File: config.mk
export PLATFORM = ihp-sg13g2
export DESIGN_NAME = sr_latch_bank_ctrl
export DESIGN_NICKNAME = d
export VERILOG_FILES = /design/src/rtl/sr_ctrl_pkg.sv /design/src/rtl/sr_latch_bank_ctrl_arb.sv /design/src/rtl/sr_latch_bank_ctrl.sv
export SDC_FILE = /design/constraint.sdc
export NUM_CORES = 1
export LEC_CHECK = 0
export ABC_AREA = 1
export BUFFER_PORTS_ARGS = -buffer_cell sg13g2_buf_2
export CORE_MARGIN = 20
export CORE_UTILIZATION = 40
export DETAILED_ROUTE_END_ITERATION = 10
export GPL_TIMING_DRIVEN = 1
export PLACE_DENSITY = 0.74
export SLEW_MARGIN = 20
export SYNTH_ARGS = -nofsm -noshare
export SYNTH_HDL_FRONTEND = slang
export SYNTH_HIERARCHICAL = 1
export SYNTH_SLANG_ARGS = --single-unit
export TNS_END_PERCENT = 1
File: constraint.sdc
create_clock -name clk -period 1.6 [get_ports clk]
set_clock_uncertainty 0.1 [all_clocks]
set_input_delay 0.24 -clock clk [delete_from_list [all_inputs] [get_ports clk]]
set_output_delay 0.24 -clock clk [all_outputs]
set_load 0.005 [all_outputs]
File: src/rtl/sr_ctrl_pkg.sv
// Shared types for the SR latch bank controller.
// FSM states, op encodings, requester ids, helpers.
package sr_ctrl_pkg;

  typedef enum logic [1:0] {
    ST_IDLE   = 2'd0,
    ST_DRIVE  = 2'd1,
    ST_SETTLE = 2'd2,
    ST_DONE   = 2'd3
  } state_t;

  localparam logic OP_SET = 1'b1;
  localparam logic OP_RST = 1'b0;

  localparam logic REQ_A = 1'b0;
  localparam logic REQ_B = 1'b1;

  function automatic int max2(int a, int b);
    return (a > b) ? a : b;
  endfunction

endpackage

File: src/rtl/sr_latch_bank_ctrl_arb.sv
// sr_rr_arb2: 2-way round-robin arbiter, prio flop.
// Ports: clk, rst_n, en, a/b_valid in; a/b_ready, gnt_id out.
module sr_rr_arb2
  import sr_ctrl_pkg::*;
(
  input  logic clk,
  input  logic rst_n,
  input  logic en,
  input  logic a_valid,
  input  logic b_valid,
  output logic a_ready,
  output logic b_ready,
  output logic gnt_id
);

  logic prio_q, prio_d;
  logic a_g, b_g;

  always_comb begin
    a_g = a_valid &
          (!b_valid || prio_q == REQ_A);
    b_g = b_valid &
          (!a_valid || prio_q == REQ_B);
    a_ready = en & a_g;
    b_ready = en & b_g;
    gnt_id  = b_ready ? REQ_B : REQ_A;
    // Winner drops to the back of the line.
    prio_d = prio_q;
    unique case (1'b1)
      a_ready: prio_d = REQ_B;
      b_ready: prio_d = REQ_A;
      default: prio_d = prio_q;
    endcase
  end

  always_ff @(posedge clk) begin
    if (!rst_n) prio_q <= REQ_A;
    else        prio_q <= prio_d;
  end

endmodule

File: src/rtl/sr_latch_bank_ctrl.sv
// SR latch bank controller: arbitrates A/B, pulses S/R.
// Ports: a/b req, s_o/r_o/q_i bank, busy/done/done_id/err.
// Option: SR_LATCH_VERIFY_EN enables q read-back check.
module sr_latch_bank_ctrl
  import sr_ctrl_pkg::*;
#(
  parameter int N          = 6,
  parameter int IW         = (N > 1) ? $clog2(N) : 1,
  parameter int PULSE_CYC  = 2,
  parameter int SETTLE_CYC = 1
) (
  input  logic          clk,
  input  logic          rst_n,
  input  logic          a_valid,
  input  logic          a_op,
  input  logic [IW-1:0] a_idx,
  output logic          a_ready,
  input  logic          b_valid,
  input  logic          b_op,
  input  logic [IW-1:0] b_idx,
  output logic          b_ready,
  output logic [N-1:0]  s_o,
  output logic [N-1:0]  r_o,
  input  logic [N-1:0]  q_i,
  output logic          busy,
  output logic          done,
  output logic          done_id,
  output logic          err
);

  localparam int CMAX = max2(PULSE_CYC, SETTLE_CYC);
  localparam int CW   = $clog2(CMAX + 1);
  localparam logic [N-1:0] ONE =
    {{(N-1){1'b0}}, 1'b1};

  state_t          state_q, state_d;
  logic [CW-1:0]   cnt_q, cnt_d;
  logic            op_q, op_d;
  logic            id_q, id_d;
  logic            oor_q, oor_d;
  logic [IW-1:0]   idx_q, idx_d;
  logic [N-1:0]    s_q, s_d;
  logic [N-1:0]    r_q, r_d;
  logic            en, acc, gnt_id;
  logic            last_cnt;

  assign en = (state_q == ST_IDLE);

  sr_rr_arb2 u_arb (
    .clk     (clk),
    .rst_n   (rst_n),
    .en      (en),
    .a_valid (a_valid),
    .b_valid (b_valid),
    .a_ready (a_ready),
    .b_ready (b_ready),
    .gnt_id  (gnt_id)
  );

  assign acc      = a_ready | b_ready;
  assign last_cnt = (cnt_q == CW'(1));

  always_comb begin
    state_d = state_q;
    cnt_d   = cnt_q;
    op_d    = op_q;
    id_d    = id_q;
    oor_d   = oor_q;
    idx_d   = idx_q;
    unique case (state_q)
      ST_IDLE: begin
        if (acc) begin
          id_d  = gnt_id;
          op_d  = (gnt_id == REQ_B) ? b_op : a_op;
          idx_d = (gnt_id == REQ_B) ? b_idx : a_idx;
          oor_d = (int'(idx_d) >= N);
          cnt_d = CW'(PULSE_CYC);
          // Bad index never touches the bank.
          state_d = oor_d ? ST_DONE : ST_DRIVE;
        end
      end
      ST_DRIVE: begin
        if (last_cnt) begin
          state_d = ST_SETTLE;
          cnt_d   = CW'(SETTLE_CYC);
        end else begin
          cnt_d = cnt_q - CW'(1);
        end
      end
      ST_SETTLE: begin
        if (last_cnt) state_d = ST_DONE;
        else          cnt_d = cnt_q - CW'(1);
      end
      ST_DONE: state_d = ST_IDLE;
      default: state_d = ST_IDLE;
    endcase
    // Drives are registered from next state so
    // S and R are clean flop outputs, one-hot.
    s_d = '0;
    r_d = '0;
    if (state_d == ST_DRIVE) begin
      if (op_d == OP_SET) s_d = ONE << idx_d;
      else                r_d = ONE << idx_d;
    end
  end

  always_ff @(posedge clk) begin
    if (!rst_n) begin
      state_q <= ST_IDLE;
      cnt_q   <= '0;
      op_q    <= OP_RST;
      id_q    <= REQ_A;
      oor_q   <= 1'b0;
      idx_q   <= '0;
      s_q     <= '0;
      r_q     <= '0;
    end else begin
      state_q <= state_d;
      cnt_q   <= cnt_d;
      op_q    <= op_d;
      id_q    <= id_d;
      oor_q   <= oor_d;
      idx_q   <= idx_d;
      s_q     <= s_d;
      r_q     <= r_d;
    end
  end

  assign s_o     = s_q;
  assign r_o     = r_q;
  assign busy    = (state_q != ST_IDLE);
  assign done    = (state_q == ST_DONE);
  assign done_id = done & id_q;

`ifdef SR_LATCH_VERIFY_EN
  logic qs_q, qs_d;

  always_comb begin
    qs_d = qs_q;
    if (state_q == ST_SETTLE && last_cnt)
      qs_d = q_i[idx_q];
  end

  always_ff @(posedge clk) begin
    if (!rst_n) qs_q <= 1'b0;
    else        qs_q <= qs_d;
  end

  assign err = done & (oor_q | (qs_q != op_q));
`else
  logic unused_q;
  assign unused_q = ^q_i;
  assign err = done & oor_q;
`endif

endmodule

File: ihp-sg13g2_excerpts/config.mk
# From ihp-sg13g2/config.mk (excerpt)
# The design's config.mk overrides what is set with ?=.
export DONT_USE_CELLS += \
sg13g2_lgcp_1 \
sg13g2_sighold \
sg13g2_slgcp_1 \
sg13g2_dfrbp_2
export CORE_MARGIN ?= 17.5
export PLACE_DENSITY ?= 0.65
export MIN_ROUTING_LAYER    ?= Metal2
export MAX_ROUTING_LAYER    ?= Metal5
File: ihp-sg13g2_excerpts/tech.lef
# From ihp-sg13g2/lef/sg13g2_tech.lef (excerpt)
LAYER Metal2
  TYPE ROUTING ;
  DIRECTION VERTICAL ;
  PITCH 0.48 ;
  WIDTH 0.20 ;
END Metal2
LAYER Metal3
  TYPE ROUTING ;
  DIRECTION HORIZONTAL ;
  PITCH 0.42 ;
  WIDTH 0.20 ;
END Metal3
LAYER Metal4
  TYPE ROUTING ;
  DIRECTION VERTICAL ;
  PITCH 0.48 ;
  WIDTH 0.20 ;
END Metal4
LAYER Metal5
  TYPE ROUTING ;
  DIRECTION HORIZONTAL ;
  PITCH 0.42 ;
  WIDTH 0.20 ;
END Metal5
# From ihp-sg13g2/lef/sg13g2_stdcell.lef (excerpt)
SITE CoreSite
  CLASS CORE ;
  SIZE 0.48 BY 3.78 ;
END CoreSite
File: ihp-sg13g2_excerpts/setRC.tcl
# From ihp-sg13g2/setRC.tcl (excerpt)
# kohm/um and pF/um, for estimates until the routed wires are extracted.
set_layer_rc -layer Metal2 -resistance 2.53519E-03 -capacitance 1.69121E-04
set_layer_rc -layer Metal3 -resistance 1.54329E-03 -capacitance 1.82832E-04
set_layer_rc -layer Metal4 -resistance 6.31424E-04 -capacitance 1.66454E-04
set_layer_rc -layer Metal5 -resistance 6.84051E-04 -capacitance 8.57431E-05
set_wire_rc -signal -resistance 2.07259E-03 -capacitance 1.73072E-04
set_wire_rc -clock -resistance 2.48603E-03 -capacitance 1.44812E-04
File: ihp-sg13g2_excerpts/cells.lib
/* An excerpt, not the whole library; the values are those that the flow read. It holds, for a
   selection of cell families, the type with the most instances after synthesis of run 1. Some cells
   of the worst setup path after layout of run 1 are included. Some of that path's arcs have their
   delay table, with only the index points near the path's slews and loads. Where several tables fit
   an arc's edges, the slowest sets its delay; tables that set no delay on this path are left out.
   Other cells, attributes and tables are omitted. */
/* ihp-sg13g2/lib/sg13g2_stdcell_typ_1p20V_25C.lib */
library (sg13g2_stdcell_typ_1p20V_25C) {
  delay_model : table_lookup;
  capacitive_load_unit (1,pf);
  leakage_power_unit : "1pW";
  time_unit : "1ns";
  voltage_unit : "1V";
  nom_temperature : 25;
  nom_voltage : 1.2;
  operating_conditions (sg13g2_stdcell_typ_1p20V_25C) {
    process : 1;
    temperature : 25;
    voltage : 1.2;
  }
  lu_table_template (TIMING_DELAY_7x7ds1) {
    variable_1 : input_net_transition;
    variable_2 : total_output_net_capacitance;
  }
  cell (sg13g2_a21oi_2) {
    area : 14.5152;
    pin (Y) {
      direction : "output";
      function : "!((A1*A2)+B1)";
      timing () {
        related_pin : "B1";
        timing_sense : negative_unate;
        timing_type : combinational;
        when : "(A1 * !A2)";
        cell_rise (TIMING_DELAY_7x7ds1) {
          index_1 ("0.0186, 0.0966");
          index_2 ("0.001, 0.0468");
          values ( \
            "0.0401992, 0.177198", \
            "0.0660543, 0.212434" \
          );
        }
      }
    }
    pin (A1) {
      direction : "input";
      capacitance : 0.00581304;
    }
    pin (A2) {
      direction : "input";
      capacitance : 0.00608028;
    }
    pin (B1) {
      direction : "input";
      capacitance : 0.00564011;
    }
  }
  cell (sg13g2_buf_4) {
    area : 14.5152;
    pin (X) {
      direction : "output";
      function : "A";
      timing () {
        related_pin : "A";
        timing_sense : positive_unate;
        timing_type : combinational;
        cell_rise (TIMING_DELAY_7x7ds1) {
          index_1 ("0.0186, 0.0966, 0.174");
          index_2 ("0.001, 0.0936");
          values ( \
            "0.0708627, 0.146472", \
            "0.112562, 0.189354", \
            "0.142069, 0.221334" \
          );
        }
      }
    }
    pin (A) {
      direction : "input";
      capacitance : 0.00370215;
    }
  }
  cell (sg13g2_dfrbpq_1) {
    area : 48.9888;
    cell_leakage_power : 510.516;
    pin (Q) {
      direction : "output";
      function : "IQ";
      timing () {
        related_pin : "CLK";
        timing_sense : non_unate;
        timing_type : rising_edge;
        cell_fall (TIMING_DELAY_7x7ds1) {
          index_1 ("0.0186, 0.0966");
          index_2 ("0.001, 0.0234, 0.039");
          values ( \
            "0.154285, 0.209118, 0.243731", \
            "0.191894, 0.246853, 0.281603" \
          );
        }
      }
    }
    pin (CLK) {
      direction : "input";
      capacitance : 0.00276968;
    }
    pin (D) {
      direction : "input";
      capacitance : 0.00141962;
    }
    pin (RESET_B) {
      direction : "input";
      capacitance : 0.00508666;
    }
    ff (IQ,IQN) {
      clear : "RESET_B'";
      clocked_on : "CLK";
      next_state : "D";
    }
  }
  cell (sg13g2_inv_1) {
    area : 5.4432;
    cell_leakage_power : 63.0032;
    pin (Y) {
      direction : "output";
      function : "!(A)";
    }
    pin (A) {
      direction : "input";
      capacitance : 0.00286745;
    }
  }
  cell (sg13g2_nand2_1) {
    area : 7.2576;
    cell_leakage_power : 81.2456;
    pin (Y) {
      direction : "output";
      function : "!(A*B)";
    }
    pin (A) {
      direction : "input";
      capacitance : 0.00288593;
    }
    pin (B) {
      direction : "input";
      capacitance : 0.00297812;
    }
  }
  cell (sg13g2_nand3_1) {
    area : 9.072;
    pin (Y) {
      direction : "output";
      function : "!(A*B*C)";
      timing () {
        related_pin : "A";
        timing_sense : negative_unate;
        timing_type : combinational;
        cell_rise (TIMING_DELAY_7x7ds1) {
          index_1 ("0.0186, 0.0966");
          index_2 ("0.001, 0.0234, 0.039");
          values ( \
            "0.0256186, 0.0893872, 0.132626", \
            "0.0492942, 0.132368, 0.176997" \
          );
        }
      }
    }
    pin (A) {
      direction : "input";
      capacitance : 0.00287977;
    }
    pin (B) {
      direction : "input";
      capacitance : 0.00300949;
    }
    pin (C) {
      direction : "input";
      capacitance : 0.00297917;
    }
  }
  cell (sg13g2_nor2_1) {
    area : 7.2576;
    cell_leakage_power : 82.9235;
    pin (Y) {
      direction : "output";
      function : "!(A+B)";
    }
    pin (A) {
      direction : "input";
      capacitance : 0.00304068;
    }
    pin (B) {
      direction : "input";
      capacitance : 0.00291906;
    }
  }
  cell (sg13g2_nor2b_1) {
    area : 9.072;
    pin (Y) {
      direction : "output";
      function : "!(A+!B_N)";
      timing () {
        related_pin : "B_N";
        timing_sense : positive_unate;
        timing_type : combinational;
        cell_rise (TIMING_DELAY_7x7ds1) {
          index_1 ("0.0186, 0.0966");
          index_2 ("0.001, 0.0234");
          values ( \
            "0.0718906, 0.203199", \
            "0.105429, 0.236985" \
          );
        }
      }
    }
    pin (A) {
      direction : "input";
      capacitance : 0.00292348;
    }
    pin (B_N) {
      direction : "input";
      capacitance : 0.00226593;
    }
  }
}
Use of the excerpt's cells after synthesis of run 1
Instances and area: nand2_1 (count 38, area of all instances 275.8 um^2); dfrbpq_1 (count 23, area of all instances 1126.7 um^2); nor2_1 (count 23, area of all instances 166.9 um^2); inv_1 (count 19, area of all instances 103.4 um^2); nor2b_1 (count 17, area of all instances 154.2 um^2); nand3_1 (count 3, area of all instances 27.2 um^2); buf_4 (count 1, area of all instances 14.5 um^2); other types (14) (count 32, area of all instances 324.8 um^2); all cells (count 156, area of all instances 2193.6 um^2).

Cell delays on the worst setup path of the routed design of run 1
Loads are pin plus wire capacitance. Wire resistance can move a delay away from a plain table lookup.

Path type: register -> register. Clock arrival at the launching flip-flop: 0.1881 ns.

Arcs: dfrbpq_1 (timing arc CLK -> Q, edges rise -> fall, input wire delay 0.0000 ns, input slew 0.0461 ns, load capacitance 0.0193 pF, arc delay 0.2121 ns, arrival at the output 0.4002 ns); nor2_2 (timing arc A -> Y, edges fall -> rise, input wire delay 0.0002 ns, input slew 0.0668 ns, load capacitance 0.0160 pF, arc delay 0.1013 ns, arrival at the output 0.5018 ns); nand2_1 (timing arc B -> Y, edges rise -> fall, input wire delay 0.0002 ns, input slew 0.0873 ns, load capacitance 0.0067 pF, arc delay 0.0832 ns, arrival at the output 0.5852 ns); a21oi_2 (timing arc B1 -> Y, edges fall -> rise, input wire delay 0.0001 ns, input slew 0.0547 ns, load capacitance 0.0141 pF, arc delay 0.0925 ns, arrival at the output 0.6778 ns); buf_4 (timing arc A -> X, edges rise -> rise, input wire delay 0.0001 ns, input slew 0.0852 ns, load capacitance 0.0323 pF, arc delay 0.1322 ns, arrival at the output 0.8101 ns); nor2_1 (timing arc B -> Y, edges rise -> fall, input wire delay 0.0003 ns, input slew 0.0492 ns, load capacitance 0.0111 pF, arc delay 0.0580 ns, arrival at the output 0.8684 ns); nor2_2 (timing arc A -> Y, edges fall -> rise, input wire delay 0.0001 ns, input slew 0.0602 ns, load capacitance 0.0176 pF, arc delay 0.1041 ns, arrival at the output 0.9725 ns); nor2b_1 (timing arc B_N -> Y, edges rise -> rise, input wire delay 0.0001 ns, input slew 0.0919 ns, load capacitance 0.0120 pF, arc delay 0.1682 ns, arrival at the output 1.1408 ns); nor2b_1 (timing arc A -> Y, edges rise -> fall, input wire delay 0.0002 ns, input slew 0.1159 ns, load capacitance 0.0109 pF, arc delay 0.0823 ns, arrival at the output 1.2233 ns); nand3_1 (timing arc A -> Y, edges fall -> rise, input wire delay 0.0001 ns, input slew 0.0580 ns, load capacitance 0.0082 pF, arc delay 0.0610 ns, arrival at the output 1.2844 ns); buf_4 (timing arc A -> X, edges rise -> rise, input wire delay 0.0001 ns, input slew 0.0591 ns, load capacitance 0.0326 pF, arc delay 0.1182 ns, arrival at the output 1.4027 ns); nor2b_1 (timing arc A -> Y, edges rise -> fall, input wire delay 0.0005 ns, input slew 0.0487 ns, load capacitance 0.0034 pF, arc delay 0.0365 ns, arrival at the output 1.4398 ns).

Data arrival time: 1.4398 ns. Required time: 1.5766 ns. Slack: 0.1368 ns.

==> key figures, run 1 <==
Routing
  • Via count: 998
  • DRT Pass-1 Iters: 4
  • Vias per cell: between 4 and 5
  • Post-route ant nets: 0
  • Routed WL per cell: around 17 um
  • Final WL: 3624 um
  • DRC: 0
  • Initial DRC count: 47

STA
  • Hold Fails Final Rpt: 0
  • Tcrit/Tclk final: 0.9145
  • Peak Freq: slightly below 0.7 GHz
  • Slew margin rel.: 0.9372
  • RSZ-0062 raised after global routing: false
  • Final worst setup slack: ~140 ps
  • Final Critical Period: 1463 ps
  • Max-fanout violation count: 0
  • Worst Tran Pin Value: between 150 and 200 ps
  • Final slew viol count: 0
  • Final setup vio count: 0

Power
  • Power Total: ~2.0 mW
  • Cell Pwr Density: 729.4 nW/um^2
  • Lkg Pwr: 147.8 nW
  • Peak VDD IR: about 5.4 mV

Die
  • Core area: between 4000 and 5000 sq um
  • Initial Utilization: 0.4390
  • I/O pins: 36
  • Die Area: roughly 13000 sq um
  • Chip width: about 110 um
  • Row count: 18
  • N_taps: 0
  • Die Ht: around 110 um

Yosys
  • Synth area leader: dfrbpq_1
  • Synthesized flop and latch total: 23
  • Largest family of logic cells by synthesized area: simple AND/OR/NAND/NOR gates
  • Simple-gate share of the synthesized area: 0.3490
  • Sequential share of the synthesized area: 0.5136
  • Post-synth top cells: 38 x nand2_1, 23 x dfrbpq_1, 23 x nor2_1
  • Post-synthesis cell type count: 21
  • Cells after Synth: ~160
  • Share of the synthesized area in the top cell type: 0.5136
  • Synth warn: 4
  • Most frequent cell after synthesis: nand2_1
  • Compound-Gate Fraction of Synth Area: 0.05955
  • Post-synth top flop: dfrbpq_1
  • Largest cells by area after synthesis: dfrbpq_1 51%, nand2_1 13%, nor2_1 7.6%, nor2b_1 7.0%, inv_1 4.7%
  • Post-Syn Area: between 2000 and 2500 sq um
  • Post-synthesis mux area share: 0
  • Syn avg cell area: roughly 14 sq um
  • Xor-xnor portion of the synthesized cell area: 0

Clock network
  • Post-CTS Hold Buffers: 0
  • Clk Latency, worst-skew pair: approximately 190 ps
  • CTS tree: done
  • CTS Root Cell: buf_4
  • Inserted Clock Buffers: 5
  • H-tree levels: 2
  • CTS max path bufs: 2
  • Clk sinks: 23
  • Worst-path clk slew: roughly 50 ps

Status
  • Status: finished, final reports clean

Worst setup path
  • Slowest cell on crit path: dfrbpq_1
  • Worst EP required: 1580 ps
  • CP most frequent cell: nor2b_1
  • Crit-path max cell delay: between 200 and 250 ps
  • Crit. End Element: register
  • Setup CP Type: reg2reg
  • Critical Path, Cell by Cell: nor2_2, nand2_1, a21oi_2, buf_4, nor2_1, nor2_2, nor2b_1, nor2b_1, nand3_1, buf_4, nor2b_1
  • Arr. time, crit path: 1440 ps
  • Worst reg-to-reg setup slack: ~140 ps
  • Crit start category: register
  • Worst-path fanout max: 6

Finish
  • Final design utilization: 0.5505
  • Layout Area Growth over Synthesis: 25.39%
  • N_diodes: 0
  • Final cell count without fillers: 219
  • Layout cell share with drive strength beyond 1: 0.2237
  • Final #Nets: between 200 and 250

Global routing
  • Initial antenna violation count: 0
  • GRT Util Overall: 0.04211
  • First-pass GRT wire length: approximately 6000 um
  • Overflow after GRT: 0
  • Largest net degree at the start of global routing: 9
  • Vias in the first global route: approximately 1000

Worst hold path
  • Hold WC Path Type: in2reg

Place
  • Port buffer count: 29
  • Placed cells: approximately 210
  • Post-DP HPWL: approximately 3000 um
  • GPL Wtd Cong: 0.4749
  • Dpl ws: -11.57 ps

Job
  • MaxCap Viol Count: 0
through the flow:
step	instance area, sq um	setup TNS (ps)	hold WS [ps]
floorplan	2346	0	168.1
global placement	2609	0	185.0
detailed placement	2609	-25.30	194.6
CTS	2687	0	102.6
global route	2751	0	101.3
finish	2751	0	113.5
registers in the layout, summed over array words and instances (netlist names):
name and cells:
op_q 1, id_q 1, idx_q 3, oor_q 1
s_o 6, cnt_q 2, state_q 2, r_o 6
u_arb/prio_q 1
placed cells by master (no fill, tap or decap):
cell type / instances
a21oi_2: 1
nor2b_2: 1
nor2b_1: 17
nand3b_1: 1
buf_2: 30
a21o_1: 1
nand2b_1: 3
tiehi: 23
nor2_2: 3
and2_1: 1
nand2b_2: 1
nand2_1: 38
o21ai_1: 4
inv_2: 1
dfrbpq_1: 23
buf_1: 5
buf_4: 9
inv_1: 20
nor2_1: 23
nand3_1: 3
a21oi_1: 8
nand2_2: 3
worst max-delay path: cells and delay by family, from the launching register on:
kind	cells	cell delay [ps]
flops	1	210
simple gates	8	690
compound gates	1	90
buf+inv	2	250
final timing paths:
kind                                            start                end  cells past startpoint
worst min-delay path                            rst_n  id_q$_SDFFE_PN0P_                      3
worst max register to register  state_q[0]$_SDFF_PN0_  r_o[0]$_SDFF_PP0_                     11
worst min register to register      id_q$_SDFFE_PN0P_  id_q$_SDFFE_PN0P_                      2
worst max-delay path            state_q[0]$_SDFF_PN0_  r_o[0]$_SDFF_PP0_                     11
per-layer routing:
| metal | vias to the layer above | routed length [um] | global-route usage |
|---|---|---|---|
| Metal3 | 6 | 1520 | 0.06275 |
| Metal2 | 400 | 2064 | 0.1119 |
| Metal5 | - | 0 | 0 |
| Metal4 | 0 | 39 | 0 |
| Metal1 | 592 | - | - |
logic make-up after synthesis:
family | count (synthesis)
AO/OA/AOI/OAI | 14
buffers and inverters | 23
flip-flops | 23
other | 2
AND/OR/NAND/NOR | 94
layout make-up:
type                    instances  area, sq um
fillers                       304         2246
inverters                      20        110.7
clock buffers                   5        72.58
clock inverters                 1        5.443
repair buffers                 39        366.5
flip-flops and latches         23         1127
multi-input cells             108        901.8
tie cells                      23        166.9
report_power, final:
group          total (mW)  internal, mW  switching [mW]
Combinational       0.761         0.355           0.406
Clock               0.241         0.117           0.124
Sequential           1.00         0.963          0.0414
what timing repair did:
action	4_1_cts	5_1_grt
endpoints found under the setup margin	0	12
setup buffers	0	4
resized for setup	0	3
Note: power is estimated with default switching activity, not from simulation.
==> run 2: changes to the inputs <==
--- a/config.mk
+++ b/config.mk
@@ -7,11 +7,13 @@
 export LEC_CHECK = 0
 export ABC_AREA = 1
 export BUFFER_PORTS_ARGS = -buffer_cell sg13g2_buf_2
+export CORE_ASPECT_RATIO = 1.1
 export CORE_MARGIN = 20
 export CORE_UTILIZATION = 40
+export CTS_BUF_LIST = sg13g2_buf_2
 export DETAILED_ROUTE_END_ITERATION = 10
 export GPL_TIMING_DRIVEN = 1
-export PLACE_DENSITY = 0.74
+export PLACE_DENSITY_LB_ADDON = 0.3
 export SLEW_MARGIN = 20
 export SYNTH_ARGS = -nofsm -noshare
 export SYNTH_HDL_FRONTEND = slang
==> run 2 against run 1 <==
  * Sequential cell count unchanged
  * Global-route usage up 0.099 points
  * Cell area down 0.92%
  * Sequential power about the same
  * Hold slack worse by 3.5 ps
  * Largest power group unchanged
==> key figures, run 2 (same netlist as run 1, synthesis figures left out) <==
Die
  • Core area: 5033 sq um (was 4997 sq um)
  • Die Ht: 117.7 um (was 114.1 um)
  • Chip width: 110.6 um (was 114.1 um)
  • I/O pins: 36 (unchanged)
  • Die Area: 13010 sq um (about the same)
  • Row count: 19 (was 18)
  • Initial Utilization: 0.4358 (was 0.4390)
  • N_taps: 0 (unchanged)

Clock network
  • H-tree levels: 2 (unchanged)
  • Worst-path clk slew: 70 ps (was 50 ps)
  • CTS max path bufs: 2 (unchanged)
  • Clk sinks: 23 (unchanged)
  • Inserted Clock Buffers: 5 (unchanged)
  • CTS tree: done (unchanged)
  • Clk Latency, worst-skew pair: 200 ps (was 190 ps)
  • CTS Root Cell: buf_2 (was buf_4)

Routing
  • DRC: 0 (unchanged)
  • Routed WL per cell: 16.31 um (was 16.55 um)
  • Via count: 1007 (was 998)
  • Vias per cell: 4.577 (was 4.557)
  • Initial DRC count: 20 (was 47)
  • DRT Pass-1 Iters: 4 (unchanged)
  • Final WL: 3589 um (was 3624 um)
  • Post-route ant nets: 0 (unchanged)

Finish
  • N_diodes: 0 (unchanged)
  • Most common cell after layout, fill and taps aside: nand2_1 (unchanged)
  • Most frequent cells in the layout: 38 x nand2_1, 35 x buf_2, 23 x dfrbpq_1, 23 x tiehi, 22 x nor2_1 (was 38 x nand2_1, 30 x buf_2, 23 x nor2_1, 23 x dfrbpq_1, 23 x tiehi)
  • Final #Nets: 239 (was 238)
  • Layout cell share with drive strength beyond 1: 0.2227 (was 0.2237)
  • Layout Area Growth over Synthesis: 24.23% (was 25.39%)
  • Final Cell Area: 2725 sq um (was 2751 sq um)

Worst setup path
  • CP Launch Point: state_q[0]$_SDFF_PN0_ (unchanged)
  • Crit. End Element: register (unchanged)
  • Arr. time, crit path: 1420 ps (was 1440 ps)
  • Worst EP required: 1590 ps (was 1580 ps)
  • Worst Reg-to-Reg Cells: 12 (was 11)
  • Setup CP Type: reg2reg (unchanged)
  • Reg-to-Reg Start: state_q[0]$_SDFF_PN0_ (unchanged)
  • Reg2reg end: s_o[4]$_SDFF_PN0_ (was r_o[0]$_SDFF_PP0_)
  • Worst reg-to-reg setup slack: 160 ps (was 140 ps)
  • Crit start category: register (unchanged)
  • Worst-path fanout max: 6 (unchanged)
  • Worst setup path endpoint: s_o[4]$_SDFF_PN0_ (was r_o[0]$_SDFF_PP0_)

STA
  • Peak Freq: 0.6968 GHz (was 0.6834 GHz)
  • Final Critical Period: 1435 ps (was 1463 ps)
  • Tcrit/Tclk final: 0.8969 (was 0.9145)
  • Final setup vio count: 0 (unchanged)
  • Max-fanout violation count: 0 (unchanged)
  • Hold Fails Final Rpt: 0 (unchanged)
  • Worst Tran Pin Value: 159.2 ps (was 157.4 ps)
  • Slew margin rel.: 0.9365 (was 0.9372)
  • RSZ-0062 raised after global routing: false (unchanged)
  • Final slew viol count: 0 (unchanged)
  • Setup TNS Final: 0 ps (unchanged)

Job
  • MaxCap Viol Count: 0 (unchanged)

Place
  • GPL Wtd Cong: 0.5269 (was 0.4749)
  • Post-DP HPWL: 2977 um (was 2914 um)
  • Port buffer count: 29 (unchanged)
  • Post-placement cell area: 2629 sq um (was 2609 sq um)

Worst hold path
  • Hold WC Path Type: in2reg (unchanged)

Global routing
  • Overflow after GRT: 0 (unchanged)
  • Vias in the first global route: 1086 (was 1044)
  • GRT Util Overall: 0.04309 (was 0.04211)
  • Initial antenna violation count: 0 (unchanged)
  • First-pass GRT wire length: 6148 um (was 6048 um)
  • Largest net degree at the start of global routing: 9 (unchanged)

Power
  • Peak VDD IR: 5.561 mV (was 5.415 mV)
  • Lkg Pwr: 152.4 nW (was 147.8 nW)
  • Cell Pwr Density: 702.9 nW/um^2 (was 729.4 nW/um^2)

Status
  • Status: finished, final reports clean (unchanged)
-- run 2: critical path: stages, from the launching register on --
cell,delay [ps]
dfrbpq_1,200
nor2_2,120
nand2_1,90
a21oi_2,110
buf_2,120
nand2_1,70
nand2_1,60
nand2_1,60
nor2b_1,90
nor2b_1,80
nand3_1,60
buf_4,110
nor2b_1,40
-- run 2: worst min path at each step --
| stage | from | slack, ps | cells after the start | endpoint |
|---|---|---|---|---|
| after floorplan | id_q$_SDFFE_PN0P_ | 170 | 2 | id_q$_SDFFE_PN0P_ |
| after global placement | id_q$_SDFFE_PN0P_ | 190 | 2 | id_q$_SDFFE_PN0P_ |
| after detailed placement | id_q$_SDFFE_PN0P_ | 190 | 2 | id_q$_SDFFE_PN0P_ |
| after CTS | rst_n | 100 | 3 | u_arb/prio_q$_SDFFE_PN0P_ |
| after global routing | rst_n | 80 | 3 | u_arb/prio_q$_SDFFE_PN0P_ |
| final | rst_n | 110 | 3 | id_q$_SDFFE_PN0P_ |
-- run 2: repair_timing --
action                     4_1_cts  5_1_grt
setup endpoints to repair        4       12
cloned                           0        0
hold buffers                     0        0
gates resized for setup          0        4
setup buffers                    0        2
pin swaps                        2        2
-- run 2: cell type report --
| class | instances | area [sq um] |
|---|---|---|
| fillers | 308 | 2308 |
| flip-flops and latches | 23 | 1127 |
| multi-input cells | 108 | 910.8 |
| repair buffers | 40 | 359.3 |
| tie cells | 23 | 166.9 |
| inverters | 20 | 110.7 |
| clock buffers | 5 | 45.36 |
| clock inverters | 1 | 5.443 |
-- run 2: power breakdown --
part	switching, mW	internal [mW]
sequential	0.0380	0.958
combinational	0.400	0.338
clock	0.116	0.0644
-- run 2: per-stage QoR --
step | instances | setup WS [ps] | power [mW] | utilization | hold WS (ps)
final | 220 | 164.9 | 1.915 | 0.5415 | 110.0
after CTS | 218 | 1.818 | 1.900 | 0.5324 | 100.5
after global placement | 212 | 68.25 | 1.714 | 0.5224 | 189.6
after detailed placement | 212 | 27.47 | 1.723 | 0.5224 | 188.3
after floorplan | 177 | 94.05 | 1.553 | - | 168.1
after global routing | 220 | 2.356 | 2.056 | 0.5415 | 79.93
-- run 2: routing by layer --
layer / GRT usage / part of all wire / up-vias / routed length (um)
Metal1: - / - / 588 / -
Metal5: 0 / 0 / - / 0
Metal4: 0 / 0.0081 / 0 / 29
Metal3: 0.06744 / 0.46 / 8 / 1664
Metal2: 0.1103 / 0.53 / 411 / 1895
==> run 3: changes to the inputs <==
--- a/config.mk
+++ b/config.mk
@@ -9,7 +9,7 @@
 export BUFFER_PORTS_ARGS = -buffer_cell sg13g2_buf_2
 export CORE_ASPECT_RATIO = 1.1
 export CORE_MARGIN = 20
-export CORE_UTILIZATION = 40
+export CORE_UTILIZATION = 35
 export CTS_BUF_LIST = sg13g2_buf_2
 export DETAILED_ROUTE_END_ITERATION = 10
 export GPL_TIMING_DRIVEN = 1
==> run 3 against run 2 <==
  * Non-clock buffer count rose by 5
  * Core utilization down 7.4 points
  * Die area up 9.2%
  * Register-to-register slack lost 50 ps
  * Cell area is 1.9% higher
  * Sequential cell count did not move
  * Sequential share of layout area down 0.63 points
==> key figures, run 3 (same netlist as run 1, synthesis figures left out) <==
Status
  • Status: finished, final reports clean (unchanged)

Finish
  • FF/Latch Area: 1130 sq um (was 1127 sq um)
  • Final #Nets: 244 (was 239)
  • Most frequent cells in the layout: 36 x nand2_1, 35 x buf_2, 23 x tiehi (was 38 x nand2_1, 35 x buf_2, 23 x dfrbpq_1, 23 x tiehi, 22 x nor2_1)
  • Filler cell count: 392 (was 308)
  • Layout cell share with drive strength beyond 1: 0.2400 (was 0.2227)
  • Multi-input combinational cell area: 921.7 sq um (was 910.8 sq um)
  • Most common cell after layout, fill and taps aside: nand2_1 (unchanged)
  • Layout Area Growth over Synthesis: 26.55% (was 24.23%)
  • N_diodes: 0 (unchanged)

Die
  • Die Ht: 123.0 um (was 117.7 um)
  • Row count: 21 (was 19)
  • Chip width: 115.5 um (was 110.6 um)
  • Core area: 5944 sq um (was 5033 sq um)
  • I/O pins: 36 (unchanged)
  • N_taps: 0 (unchanged)
  • Die Area: 14210 sq um (was 13010 sq um)
  • Initial Utilization: 0.3690 (was 0.4358)

Worst setup path
  • Worst-path fanout max: 8 (was 6)
  • Arr. time, crit path: 1470 ps (was 1420 ps)
  • Setup CP Type: reg2reg (unchanged)
  • Crit. End Element: register (unchanged)
  • Crit start category: register (unchanged)
  • Worst EP required: 1580 ps (was 1590 ps)

Clock network
  • CTS max path bufs: 2 (unchanged)
  • Inserted Clock Buffers: 5 (unchanged)
  • CTS tree: done (unchanged)
  • Clk Latency, worst-skew pair: 200 ps (about the same)
  • H-tree levels: 2 (unchanged)
  • CTS Root Cell: buf_2 (unchanged)
  • Clk sinks: 23 (unchanged)
  • Post-CTS Hold Buffers: 0 (unchanged)
  • Worst-path clk slew: 70 ps (about the same)

Power
  • Switching share of power: 0.2952 (was 0.2894)
  • Power Total: 1.975 mW (was 1.915 mW)
  • Seq pwr share: 0.507 (was 0.520)
  • Clock share of power: 0.092 (was 0.094)
  • Comb power frac: 0.401 (was 0.386)
  • Cell Pwr Density: 711.5 nW/um^2 (was 702.9 nW/um^2)
  • Internal: 1.392 mW (was 1.361 mW)
  • Peak VDD IR: 7.876 mV (was 5.561 mV)
  • Sw power: 0.5830 mW (was 0.5543 mW)
  • Lkg Pwr: 203.6 nW (was 152.4 nW)

STA
  • Setup TNS Final: 0 ps (unchanged)
  • Max-fanout violation count: 0 (unchanged)
  • Hold Fails Final Rpt: 0 (unchanged)
  • Peak Freq: 0.6728 GHz (was 0.6968 GHz)
  • Final worst setup slack: 113.7 ps (was 164.9 ps)
  • Final slew viol count: 0 (unchanged)
  • Tcrit/Tclk final: 0.9290 (was 0.8969)
  • Final setup vio count: 0 (unchanged)
  • Final Critical Period: 1486 ps (was 1435 ps)
  • Slew margin rel.: 0.9406 (was 0.9365)
  • RSZ-0062 raised after global routing: true (was false)
  • Worst Tran Pin Value: 149.0 ps (was 159.2 ps)

Routing
  • Metal2 wire length: 2113 um (was 1895 um)
  • Metal4 WL: 61 um (was 29 um)
  • DRT Pass-1 Iters: 4 (unchanged)
  • Routed wl Metal3: 1594 um (was 1664 um)
  • Via count: 1001 (was 1007)
  • Initial DRC count: 36 (was 20)
  • Final WL: 3769 um (was 3589 um)
  • DRC: 0 (unchanged)
  • Vias per cell: 4.449 (was 4.577)
  • Routed WL per cell: 16.75 um (was 16.31 um)
  • Post-route ant nets: 0 (unchanged)

Global routing
  • Overflow after GRT: 0 (unchanged)
  • GRT Util Overall: 0.03830 (was 0.04309)
  • First-pass GRT wire length: 6091 um (was 6148 um)
  • Largest net degree at the start of global routing: 9 (unchanged)
  • Vias in the first global route: 1065 (was 1086)
  • Initial antenna violation count: 0 (unchanged)

Worst hold path
  • Hold WC Path Type: in2reg (unchanged)

Job
  • MaxCap Viol Count: 0 (unchanged)

Place
  • Port buffer count: 29 (unchanged)
  • Dpl ws: 41.00 ps (was 27.47 ps)
  • Post-DP HPWL: 3045 um (was 2977 um)
  • GPL Wtd Cong: 0.5256 (was 0.5269)
## run 3: changes by cell type in the layout (fill, tap and decap cells not counted)
| cell | before | now |
|---|---|---|
| nand2_2 | 3 | 5 |
| nor2_1 | 22 | 21 |
| nand2_1 | 38 | 36 |
| buf_1 | 8 | 13 |
| dfrbpq_1 | 23 | 21 |
| dfrbpq_2 | 0 | 2 |
| nor2_2 | 4 | 5 |
## run 3: metal layers
layer	global-route usage	part of all wire	vias up
Metal1	-	-	601
Metal2	0.09827	0.56	390
Metal3	0.05987	0.42	10
Metal4	0	0.016	0
Metal5	0	0	-
## run 3: area by class of cell
class	count	area share
Clock buffer	5	0.01634
Clock inverter	1	0.001961
Inverter	20	0.03987
Multi-Input combinational cell	108	0.3320
Sequential cell	23	0.4072
Tie cell	23	0.06013
Timing Repair Buffer	45	0.1425
## run 3: stage by stage
step	hold WS, ps	utilization	std cells	area, sq um
6_report	114.8	0.4670	225	2776
5_1_grt	96.46	0.4670	225	2776
4_1_cts	102.6	0.4573	222	2718
3_5_place_dp	185.0	0.4457	214	2649
3_3_place_gp	187.1	0.4457	214	2649
2_1_floorplan	168.1	-	177	2346
## run 3: repair_timing
action	CTS	global route
setup endpoints to repair	2	12
setup buffers	2	4
pin swaps	0	2
resized for setup	1	8
## run 3: power groups by stage
stage,Sequential (mW),Combinational [mW],Clock [mW]
2_1_floorplan,1.01,0.546,0
3_3_place_gp,1.01,0.720,0
3_5_place_dp,1.02,0.732,0
4_1_cts,0.999,0.753,0.193
5_1_grt,1.01,0.900,0.211
6_report,1.00,0.793,0.181
## run 3: critical path: stages, from the launching register on
cell      delay, ps
dfrbpq_2        210
nor2_2           70
buf_4           120
nand2_2          80
a21oi_2          80
inv_1            40
nand2_1          50
nand2_2         130
buf_1           100
buf_1            60
nor2_1           70
nor2b_1          50
nand3_1          50
buf_4           110
nor2b_1          30
## run 3: final timing paths
check,end,cells after the start,slack (ps),startpoint
max,s_o[0]$_SDFF_PN0_,14,110,state_q[0]$_SDFF_PN0_
min,u_arb/prio_q$_SDFFE_PN0P_,3,110,rst_n
max reg2reg,s_o[0]$_SDFF_PN0_,14,110,state_q[0]$_SDFF_PN0_
min reg2reg,id_q$_SDFFE_PN0P_,2,200,id_q$_SDFFE_PN0P_
